--- src/rtl/unified_mem_arbiter.sv ---
// unified_mem_arbiter: shares one single-port synchronous RAM among N requesters.
// Fixed-priority or round-robin selection, one-cycle read return, saturating grant stats.
module unified_mem_arbiter #(
    parameter int ADDR_W  = 11,
    parameter int DATA_W  = 32,
    parameter int N_PORTS = 3,
    parameter int RR_MODE = 0,
    parameter int CNT_W   = 16
) (
    input  logic                        clk,
    input  logic                        rst,
    input  logic [N_PORTS-1:0]          req,
    input  logic [N_PORTS-1:0]          we,
    input  logic [N_PORTS*ADDR_W-1:0]   addr,
    input  logic [N_PORTS*DATA_W-1:0]   wdata,
    output logic [N_PORTS-1:0]          gnt,
    output logic [N_PORTS-1:0]          rvalid,
    output logic [DATA_W-1:0]           rdata,
    output logic [ADDR_W-1:0]           mem_addr,
    output logic [DATA_W-1:0]           mem_wdata,
    output logic                        mem_wren,
    input  logic [DATA_W-1:0]           mem_q,
    input  logic                        clr_stats,
    output logic [N_PORTS*CNT_W-1:0]    grant_cnt
);

    localparam int IDX_W = (N_PORTS > 1) ? $clog2(N_PORTS) : 1;

    logic [IDX_W-1:0]         last;
    logic [IDX_W-1:0]         sel;
    logic                     hit;
    logic [N_PORTS-1:0]       rvalid_q;
    logic [N_PORTS*CNT_W-1:0] cnt_q;

    // Pick the requester closest to the search origin (0 fixed, last+1 round-robin)
    always_comb begin
        int best;
        int d;
        hit  = 1'b0;
        sel  = '0;
        best = N_PORTS;
        d    = 0;
        if (!rst) begin
            for (int i = 0; i < N_PORTS; i++) begin
                if (RR_MODE != 0) begin
                    d = i - int'(last) - 1;
                    if (d < 0) d = d + N_PORTS;
                end else begin
                    d = i;
                end
                if (req[i] && d < best) begin
                    best = d;
                    sel  = IDX_W'(i);
                    hit  = 1'b1;
                end
            end
        end
    end

    // One-hot grant and RAM-side mux; idle bus is driven to zero
    always_comb begin
        gnt       = '0;
        mem_addr  = '0;
        mem_wdata = '0;
        mem_wren  = 1'b0;
        for (int i = 0; i < N_PORTS; i++) begin
            if (hit && sel == IDX_W'(i)) begin
                gnt[i]    = 1'b1;
                mem_addr  = addr[i*ADDR_W +: ADDR_W];
                mem_wdata = wdata[i*DATA_W +: DATA_W];
                mem_wren  = we[i];
            end
        end
    end

    // Track last winner and flag which port owns next cycle's RAM output
    always_ff @(posedge clk) begin
        if (rst) begin
            last     <= '0;
            rvalid_q <= '0;
        end else begin
            rvalid_q <= gnt & ~we;
            if (hit) last <= sel;
        end
    end

    // Reset in the return cycle kills the in-flight read
    assign rvalid = rvalid_q & {N_PORTS{~rst}};
    assign rdata  = mem_q;

    // Saturating per-port grant counters; clear beats a coincident grant
    always_ff @(posedge clk) begin
        if (rst || clr_stats) begin
            cnt_q <= '0;
        end else begin
            for (int i = 0; i < N_PORTS; i++) begin
                if (gnt[i] && cnt_q[i*CNT_W +: CNT_W] != {CNT_W{1'b1}})
                    cnt_q[i*CNT_W +: CNT_W] <= cnt_q[i*CNT_W +: CNT_W] + CNT_W'(1);
            end
        end
    end

    assign grant_cnt = cnt_q;

endmodule

--- config.mk ---
export PLATFORM = ihp-sg13g2
export DESIGN_NAME = unified_mem_arbiter
export DESIGN_NICKNAME = d
export VERILOG_FILES = /design/src/rtl/unified_mem_arbiter.sv
export SDC_FILE = /design/constraint.sdc
export NUM_CORES = 1
export LEC_CHECK = 0
export ABC_AREA = 1
export BUFFER_PORTS_ARGS = -buffer_cell sg13g2_buf_2
export CAP_MARGIN = 20
export CORE_AREA = 20 20 144 147
export CTS_BUF_LIST = sg13g2_buf_16
export CTS_CLUSTER_SIZE = 6
export DETAILED_ROUTE_END_ITERATION = 8
export DIE_AREA = 0 0 164 167
export GPL_ROUTABILITY_DRIVEN = 0
export PLACE_DENSITY = 0.83
export SLEW_MARGIN = 5
export SYNTH_ARGS = -nofsm -noshare
export SYNTH_HDL_FRONTEND = slang
export SYNTH_SLANG_ARGS = --single-unit
--- constraint.sdc ---
create_clock -name clk -period 3.9 [get_ports clk]
set_input_delay 0.78 -clock clk [delete_from_list [all_inputs] [get_ports clk]]
set_output_delay 0.78 -clock clk [all_outputs]
set_load 0.005 [all_outputs]
=== Word level (Yosys, flattened, before mapping) ===
Cells that the tools add are included.

* Bits in registers: 51
* Logic and storage cells: 51
* Output and inout bits: 130
* Input bits: 170

* Order comparisons: 2
* Equality and inequality tests: 5
* Muxes and demuxes: 23
* Reduce and logical (&&, ||, !) cells: 10
* Add/sub/neg operators: 3
* Bitwise logic cells: 4

{| class="wikitable"
|+ Operators with widths
! cell !! number
|-
| $mux W32 || 6
|-
| $add A16 B1 Y16 const B || 3
|-
| $ne A16 B16 Y1 const B || 3
|-
| $mux W11 || 3
|-
| $lt A2 B32 Y1 const A || 1
|-
| $lt A3 B32 Y1 const A || 1
|-
| $mux W1 || 11
|-
| $logic_and A1 B1 Y1 || 8
|-
| $and A3 B3 Y3 || 2
|-
| $mux W2 || 3
|-
| $not A3 Y3 || 1
|-
| $eq A2 B1 Y1 const B || 1
|-
| $eq A2 B2 Y1 const B || 1
|-
| $logic_not A2 Y1 || 1
|-
| $logic_or A1 B1 Y1 || 1
|-
| $not A1 Y1 || 1
|}

=== Longest topological paths before layout ===
Gate-level depths: netlist (run 1).

* Depth in word-level cells: 15
* Gate-level depth with buffers: 16
* Mapped depth without buffers: 15

=== Least setup slack after synthesis (run 1) ===
OpenSTA, ideal clock, no wires.

* Path kind: input to output
* Start: input port req[0]
* End: output port mem_addr[0]
* Slack: 1648 ps
* Data arrival time: 1472 ps
* Stages: 6
* Data required time: 3120 ps
* Path buffers: 1
* Cell sequence: nor2_1 > nand2_1 > inv_1 > buf_1 > nand2_1 > nand3_1

* Word-level cells in the longest chain between the ends: 15
* Elaborated cells between the ends (all ways): 24
* Classes of those cells: 2 x order compare; 2 x eq/ne; 14 x mux; 6 x reduce/logical

{| class="wikitable"
|+ RTL lines
! element !! line !! source
|-
| start, declared || 12 || <nowiki>input logic [N_PORTS-1:0] req,</nowiki>
|-
| $mux W2 || 51 || <nowiki>if (req[i] && d < best) begin</nowiki>
|-
| $mux W32 || 43 || <nowiki>if (!rst) begin</nowiki>
|-
| $lt A2 B32 Y1 || 51 ||
|-
| $logic_and A1 B1 Y1 || 51 ||
|-
| $mux W32 || 51 ||
|-
| $mux W32 || 43 ||
|-
| $lt A3 B32 Y1 || 51 ||
|-
| $logic_and A1 B1 Y1 || 51 ||
|-
| $mux W2 || 51 ||
|-
| $mux W2 || 43 ||
|-
| $logic_not A2 Y1 || 67 || <nowiki>if (hit && sel == IDX_W'(i)) begin</nowiki>
|-
| $logic_and A1 B1 Y1 || 67 ||
|-
| $mux W11 (2 in series) || 67 ||
|-
| $mux W11 (*) || 67 ||
|-
| end, declared || 19 || <nowiki>output logic [ADDR_W-1:0] mem_addr,</nowiki>
|}

Mark *: on every way between the ends. The rest lies on a longest branch, timed or not. The select of a mux whose other input is x is not followed.

=== Worst setup path after layout (run 1) ===
* Start: input port rst
* End: output port mem_wdata[3]

* Word-level cells in the longest chain between the ends: 6
* Elaborated cells between the ends (all ways): 11
* Classes of those cells: 2 x eq/ne; 5 x mux; 4 x reduce/logical

{| class="wikitable"
|+ RTL lines
! element !! line !! source
|-
| start, declared || 11 || <nowiki>input logic rst,</nowiki>
|-
| $mux W2 || 43 ||
|-
| $logic_not A2 Y1 || 67 ||
|-
| $logic_and A1 B1 Y1 || 67 ||
|-
| $mux W32 (2 in series) || 67 ||
|-
| $mux W32 (*) || 67 ||
|-
| end, declared || 20 || <nowiki>output logic [DATA_W-1:0] mem_wdata,</nowiki>
|}

Mark *: on every way between the ends. The rest lies on a longest branch, timed or not.

==> reports/results.txt, run 1 <==
P&R area growth vs syn -> 40.5%
Top Ports -> 300
DRT Wirelength -> 21.2 mm
initial core utilization -> 0.448
# clock sinks -> 51
Leakage -> 398 nW
startpoint types -> primary input
post-DP HPWL -> 18.5 mm
outcome -> completed
die area -> 27400 um^2
largest net degree at the start of global routing -> 9
CTS tree -> done
Max Fanout on Critical Path -> 8
main combinational cell family by area after synthesis -> simple AND/OR/NAND/NOR gates
Metal4 wire length -> 824 um
CP max stage cell -> inv_1
Ys Warns -> 1
Metal3 Routed Length -> 8.79 mm
WS Path Type -> primary input to output pin
Final Util -> 0.630
Post-CTS Resized -> 0
clock latency on the worst-skew pair -> 0.16 ns
wire per inst -> 25.2 um
Core ar. -> 15000 um^2
VDD IR max -> 4.15 mV
slowest cell delay on critical path -> 0.22 ns
TritonRoute pass-1 iters -> 4
GR Util All Layers -> 0.101
FF+latch count, synth -> 51
Final Slew Violations -> 0
CTS max path bufs -> 2
CTS Buf Count -> 9
total grt overflow -> 0
RSZ-0062 raised after global routing -> false
Bufs and invs on worst path -> 6
ant diodes -> 0
Worst Path Arrival -> 2.12 ns
number of global-route vias before repair -> 4349
max-fanout violation count -> 0
max frequency -> 345 MHz
setup TNS -> 0 ns
PortBufs -> 235
Power per Cell Area -> 143 nW/um^2
Hold-fix buffers, CTS -> 0
most frequent CP cell -> buf_1
average size of a mapped cell -> 11.9 um^2
Max Used Layer -> Metal5
First DRT Iteration DRCs -> 221
Well Taps -> 0
area of the multi-input gates -> 3560 um^2
final worst-path cycle share -> 0.744
max_cap viols -> 0
multiplexer share of the synthesized area -> 0
simple-gate share of the synthesized area -> 0.445
Layout Skew -> 0.00275 ns
Register Area -> 2500 um^2
most frequent cells in the layout -> 236 x buf_2, 196 x nand2_1, 75 x nand3_1, 51 x dfrbpq_1, 51 x tiehi
Die Span X -> 164 um
Via density -> 5.29
CTS root buf -> buf_16
Fillers -> 849
area share of xor/xnor cells in the synthesized design -> 0.0324
final hold vios -> 0
final setup vio count -> 0
worst path cell trace -> buf_2 -> nor2_1 -> nand2_1 -> inv_1 -> buf_1 -> buf_1 -> buf_1 -> nand2_1 -> nand3_1 -> buf_2
min Tclk post-route -> 2.90 ns
synth unique cells -> 25
CTS H-tree lvls -> 3
Hold WS -> 0.297 ns
critical path required time -> 3.12 ns
Worst-Margin Slew -> 0.414 ns
CP top delay family -> buffers and inverters
clk slew on worst S/H paths -> 0.02 ns
final net count -> 1008
worst hold-check path type -> register to register
initial antenna violation count -> 0
cell count after synthesis -> 565
most common cell after layout, fill and taps aside -> buf_2
ratio of cells with drive above 1 in the final layout -> 0.312
Post-CTS Setup Inserts -> 0
Via Count -> 4449
ANT nets after route -> 0
Worst slew margin -> 0.835
Cell Rows -> 32
Synth Cell Area -> 6720 um^2
post-synthesis compound-gate area fraction -> 0.0527
DRT Metal2 WL -> 11.6 mm
Critical Path End Type -> output pin
number of remaining DRC errors -> 0
first-pass GRT wire length -> 31.2 mm
sequential area share after synthesis -> 0.372
die height -> 167 um
-- kinds of logic (layout without fill, tap and decap cells) --
logic type             Yosys count  in the layout
flip-flops                      51             51
other                            1             51
XOR/XNOR                        15             15
AO/OA/AOI/OAI                   39             39
AND/OR/NAND/NOR                370            370
buffers and inverters           89            315
-- cells in the mapped netlist --
| cell type | count | area share |
|---|---|---|
| nand2b_1 | 4 | 0.0054 |
| buf_1 | 51 | 0.055 |
| and2_1 | 4 | 0.0054 |
| xnor2_1 | 13 | 0.028 |
| and3_1 | 2 | 0.0038 |
| buf_2 | 4 | 0.0054 |
| nor2_2 | 10 | 0.016 |
| xor2_1 | 2 | 0.0043 |
| nor2b_1 | 13 | 0.018 |
| dfrbpq_1 | 51 | 0.37 |
| inv_8 | 1 | 0.0027 |
| a21oi_1 | 33 | 0.045 |
| nor2_1 | 43 | 0.046 |
| inv_1 | 29 | 0.024 |
| nand2_1 | 196 | 0.21 |
| buf_4 | 3 | 0.0065 |
| tiehi | 1 | 0.0011 |
| nor3_2 | 3 | 0.0073 |
| nand3_1 | 75 | 0.10 |
| buf_8 | 1 | 0.0035 |
| nand3b_1 | 2 | 0.0038 |
| nand4_1 | 4 | 0.0065 |
| nor3_1 | 11 | 0.015 |
| nand2_2 | 3 | 0.0049 |
| o21ai_1 | 6 | 0.0081 |
-- state kept, by name (all words and copies together) (netlist names) --
name       flops
grant_cnt     48
rvalid_q       3
-- worst min-delay path, delay by kind of cell (launching register included) --
kind            cells  cell delay [ns]
buf+inv             1             0.03
compound gates      1             0.05
flops               1             0.18
-- metal layers --
layer,up-vias,global-route usage
Metal1,2301,-
Metal2,1977,0.262
Metal3,167,0.149
Metal4,4,0.00535
Metal5,-,0
-- area by class of cell --
type / instances / share of cell area
tie cells: 51 / 0.0392
multi-input cells: 424 / 0.377
inverters: 30 / 0.0187
repair buffers: 271 / 0.254
flip-flops and latches: 51 / 0.265
clock inverters: 5 / 0.00288
clock buffers: 9 / 0.0433
-- where the power goes --
part	internal [mW]	switching [mW]
registers	0.712	0.00165
logic	0.0706	0.0686
clock network	0.339	0.155
-- worst paths after layout --
| check | from | slack [ns] | to | depth (start not counted) |
|---|---|---|---|---|
| worst max register to register | grant_cnt[32]$_SDFFE_PP0P_ | 1.51 | grant_cnt[36]$_SDFFE_PP0P_ | 12 |
| worst min-delay path | grant_cnt[19]$_SDFFE_PP0P_ | 0.30 | grant_cnt[19]$_SDFFE_PP0P_ | 2 |
| worst min register to register | grant_cnt[19]$_SDFFE_PP0P_ | 0.30 | grant_cnt[19]$_SDFFE_PP0P_ | 2 |
| worst max-delay path | rst | 1.0 | mem_wdata[3] | 10 |
-- through the flow --
stage | instances | instance area (um^2) | total power, mW | setup WS (ns)
4_1_cts | 841 | 9440 | 1.35 | 0.965
5_1_grt | 841 | 9440 | 1.38 | 0.776
6_report | 841 | 9440 | 1.35 | 0.998
3_5_place_dp | 827 | 9000 | 0.857 | 0.970
2_1_floorplan | 615 | 7080 | 0.776 | 1.65
3_3_place_gp | 827 | 9000 | 0.854 | 1.06
Note: power is estimated with default switching activity, not from simulation.
==> inputs of run 2 (changes only) <==
- CORE_AREA: 20 20 144 147 -> 20 20 151 154
- DIE_AREA: 0 0 164 167 -> 0 0 171 174
- PLACE_DENSITY: 0.83 -> 0.78
- clock period: 3.9 -> 2.5 ns (I/O delays scaled with it)
==> reports/results.txt, run 2 (same netlist as run 1, synthesis figures left out) <==
outcome -> completed
Cell Rows -> 34
P&R area growth vs syn -> 41.3%
Leakage -> 499 nW
first-pass GRT wire length -> 29.7 mm
Critical Path End Type -> register
Core ar. -> 16800 um^2
startpoint types -> register
Combinational Power Share -> 0.103
switching pwr -> 0.350 mW
Layout Skew -> 0.00557 ns
ratio of cells with drive above 1 in the final layout -> 0.310
CTS Buf Count -> 9
most common cell after layout, fill and taps aside -> buf_2
total grt overflow -> 0
Largest register FFs -> 48
CTS max path bufs -> 2
CP max stage cell -> nand4_1
min Tclk post-route -> 2.16 ns
Via Count -> 4282
clk slew on worst S/H paths -> 0.02 ns
ant diodes -> 0
clock latency on the worst-skew pair -> 0.16 ns
CTS H-tree lvls -> 3
Post-CTS Resized -> 0
largest net degree at the start of global routing -> 9
Via density -> 5.05
Hold WS -> 0.294 ns
Worst-Margin Slew -> 0.304 ns
Switching Share -> 0.167
post-DP HPWL -> 17.8 mm
Die Span X -> 171 um
GR Util All Layers -> 0.0894
PortBufs -> 235
Post-CTS Setup Inserts -> 0
TritonRoute pass-1 iters -> 4
initial antenna violation count -> 0
DRT Wirelength -> 20.6 mm
First DRT Iteration DRCs -> 140
max_cap viols -> 0
max frequency -> 464 MHz
most frequent cells in the layout -> 237 x buf_2, 196 x nand2_1, 75 x nand3_1, 51 x dfrbpq_1, 51 x tiehi
Worst Path Arrival -> 2.20 ns
initial core utilization -> 0.400
die height -> 174 um
max-fanout violation count -> 0
final hold vios -> 0
register share of total power -> 0.530
CTS root buf -> buf_16
RSZ-0062 raised after global routing -> false
number of global-route vias before repair -> 4211
WS Path Type -> register to register
die area -> 29800 um^2
final setup vio count -> 0
VDD IR max -> 5.45 mV
CP top delay family -> simple AND/OR/NAND/NOR gates
number of remaining DRC errors -> 0
Well Taps -> 0
most frequent CP cell -> nor3_2
worst hold-check path type -> register to register
Top Ports -> 300
Max Fanout on Critical Path -> 7
Hold-fix buffers, CTS -> 0
slowest cell delay on critical path -> 0.24 ns
Clock Power Share -> 0.367
wire per inst -> 24.3 um
final net count -> 1015
Bufs and invs on worst path -> 2
Power per Cell Area -> 222 nW/um^2
worst path cell trace -> nand2_2 -> nor3_2 -> nand4_1 -> nor3_2 -> nand4_1 -> nor3_2 -> nand3_1 -> nand2_2 -> inv_8 -> buf_1 -> nor2_2 -> nor2_1
Worst slew margin -> 0.879
ANT nets after route -> 0
final worst-path cycle share -> 0.862
# clock sinks -> 51
Int Pwr -> 1.75 mW
setup TNS -> 0 ns
Final Slew Violations -> 0
CTS tree -> done
critical path required time -> 2.55 ns
==> run 2: final cells by class <==
class	instances	area, um^2
Fill cell	1014	7290
Multi-Input combinational cell	424	3560
Sequential cell	51	2500
Timing Repair Buffer	278	2450
Clock buffer	9	408
Tie cell	51	370
Inverter	30	176
Clock inverter	5	27.2
==> run 2: power groups by stage <==
stage	combinational (mW)	sequential [mW]	clock (mW)
floorplan	0.0884	1.12	0
global placement	0.213	1.12	0
detailed placement	0.214	1.12	0
CTS	0.215	1.11	0.788
global route	0.236	1.11	0.818
finish	0.216	1.11	0.772
==> run 2: worst paths after layout <==
path | endpoint | from | cells after the start | slack, ns
setup reg to reg | grant_cnt[32]$_SDFFE_PP0P_ | grant_cnt[33]$_SDFFE_PP0P_ | 12 | 0.34
setup / recovery | grant_cnt[32]$_SDFFE_PP0P_ | grant_cnt[33]$_SDFFE_PP0P_ | 12 | 0.34
hold reg to reg | grant_cnt[21]$_SDFFE_PP0P_ | grant_cnt[21]$_SDFFE_PP0P_ | 2 | 0.29
hold / removal | grant_cnt[21]$_SDFFE_PP0P_ | grant_cnt[21]$_SDFFE_PP0P_ | 2 | 0.29
==> run 2: stage by stage <==
stage                     setup WS (ns)  instances  total power, mW  cell area, um^2   util
after floorplan                   0.808        615             1.21             7080      -
after global placement            0.447        834             1.33             9050  0.540
after detailed placement          0.358        834             1.34             9050  0.540
after CTS                         0.343        848             2.12             9490  0.566
after global routing              0.130        848             2.17             9490  0.566
final                             0.345        848             2.10             9490  0.566
==> run 2: tightest hold or removal path, delay by kind of cell (launching register included) <==
kind	cells	cell delay [ns]
buffers and inverters	1	0.03
DFF	1	0.18
AOI/OAI and AO/OA	1	0.05
==> run 2: routing by layer <==
| layer | wire length, um | track usage | part of all wire | up-vias |
|---|---|---|---|---|
| Metal4 | 523 | 0.00420 | 0.025 | 0 |
| Metal2 | 10700 | 0.217 | 0.52 | 1866 |
| Metal5 | 0 | 0 | 0 | - |
| Metal3 | 9340 | 0.144 | 0.45 | 94 |
| Metal1 | - | - | - | 2322 |
==> inputs of run 3 (changes only) <==
- CORE_AREA: 20 20 151 154 -> 20 20 145 148
- DIE_AREA: 0 0 171 174 -> 0 0 165 168
- PLACE_DENSITY: 0.78 -> 0.82
- clock period: 2.5 -> 2 ns (I/O delays scaled with it)
==> reports/results.txt, run 3 (same netlist as run 1, synthesis figures left out) <==
outcome -> completed
CTS tree -> done
Max Fanout on Critical Path -> 8
Final Slew Violations -> 0
ANT nets after route -> 0
PortBufs -> 235
WS Path Type -> register to register
final setup vio count -> 0
Register Area -> 2500 um^2
Die Span X -> 165 um
CTS root buf -> buf_16
R2R setup slack -> 0.16 ns
initial core utilization -> 0.431
max_cap viols -> 0
worst hold-check path type -> register to register
clk slew on worst S/H paths -> 0.02 ns
Final Cell Area -> 9630 um^2
number of global-route vias before repair -> 4292
First DRT Iteration DRCs -> 146
Via density -> 5.07
Worst-Margin Slew -> 0.309 ns
critical path required time -> 2.05 ns
final worst-path cycle share -> 0.922
Worst Slack Setup Final -> 0.157 ns
Critical Path End Type -> register
CTS Buf Count -> 9
largest net degree at the start of global routing -> 9
ratio of cells with drive above 1 in the final layout -> 0.318
Fillers -> 937
post-DP HPWL -> 17.4 mm
Well Taps -> 0
Worst Path Arrival -> 1.89 ns
Worst slew margin -> 0.877
die area -> 27700 um^2
Power per Cell Area -> 274 nW/um^2
DP Worst Slack -> 0.106 ns
max frequency -> 542 MHz
Top Ports -> 300
TritonRoute pass-1 iters -> 4
startpoint types -> register
GR Util All Layers -> 0.0947
post-place instance area -> 9130 um^2
Cell Rows -> 33
Largest register FFs -> 48
final hold vios -> 0
first-pass GRT wire length -> 29.5 mm
DRT Wirelength -> 20.5 mm
initial antenna violation count -> 0
wire per inst -> 23.8 um
ant diodes -> 0
Placed Instances -> 841
final net count -> 1028
CTS max path bufs -> 2
min Tclk post-route -> 1.84 ns
Layout Skew -> 0.00292 ns
most common cell after layout, fill and taps aside -> buf_2
clock latency on the worst-skew pair -> 0.16 ns
CTS H-tree lvls -> 3
Hold WS -> 0.305 ns
Via Count -> 4367
die height -> 168 um
# clock sinks -> 51
VDD IR max -> 15.2 mV
max-fanout violation count -> 0
total power -> 2.64 mW
setup TNS -> 0 ns
post-route non-filler standard cell count -> 861
Core ar. -> 15600 um^2
most frequent cells in the layout -> 243 x buf_2, 195 x nand2_1, 75 x nand3_1, 51 x dfrbpq_1, 51 x tiehi
Final Util -> 0.619
Leakage -> 412 nW
total grt overflow -> 0
P&R area growth vs syn -> 43.4%
Hold-fix buffers, CTS -> 0
area of the multi-input gates -> 3570 um^2
number of remaining DRC errors -> 0
## run 3: worst max-delay path, cell delays in order (launching register included)
cell	delay, ns
dfrbpq_1	0.24
nand2_2	0.11
nor3_2	0.15
nand4_1	0.13
buf_2	0.11
nor3_2	0.08
nand4_1	0.16
nor3_2	0.15
nand3_1	0.17
nand2_2	0.13
inv_8	0.04
buf_2	0.14
nor2_2	0.06
nor2_1	0.04
## run 3: final timing paths
path,startpoint,endpoint,cells after the start
worst max-delay path,grant_cnt[32]$_SDFFE_PP0P_,grant_cnt[38]$_SDFFE_PP0P_,13
worst min-delay path,grant_cnt[19]$_SDFFE_PP0P_,grant_cnt[19]$_SDFFE_PP0P_,2
worst max register to register,grant_cnt[32]$_SDFFE_PP0P_,grant_cnt[38]$_SDFFE_PP0P_,13
worst min register to register,grant_cnt[19]$_SDFFE_PP0P_,grant_cnt[19]$_SDFFE_PP0P_,2
## run 3: cell type report
type,count,share of cell area
clock buffer,9,0.0424
clock inverter,5,0.00283
inverter,30,0.0183
multi-input combinational,424,0.371
sequential,51,0.259
tie,51,0.0384
timing repair buffer,291,0.268
## run 3: per-layer routing
layer / track usage / up-vias / routed length [um]
Metal3: 0.147 / 92 / 8960
Metal1: - / 2344 / -
Metal5: 0 / - / 0
Metal4: 0.00305 / 0 / 406
Metal2: 0.238 / 1931 / 11100
## run 3: report_power, final
part	internal [mW]	switching, mW
Sequential	1.39	0.00300
Clock	0.662	0.314
Combinational	0.142	0.132
Total	2.19	0.448
## run 3: repair_timing
action	4_1_cts	5_1_grt
gates resized for setup	0	4
endpoints found under the setup margin	0	25
hold endpoints to repair	0	0
setup buffers	0	6
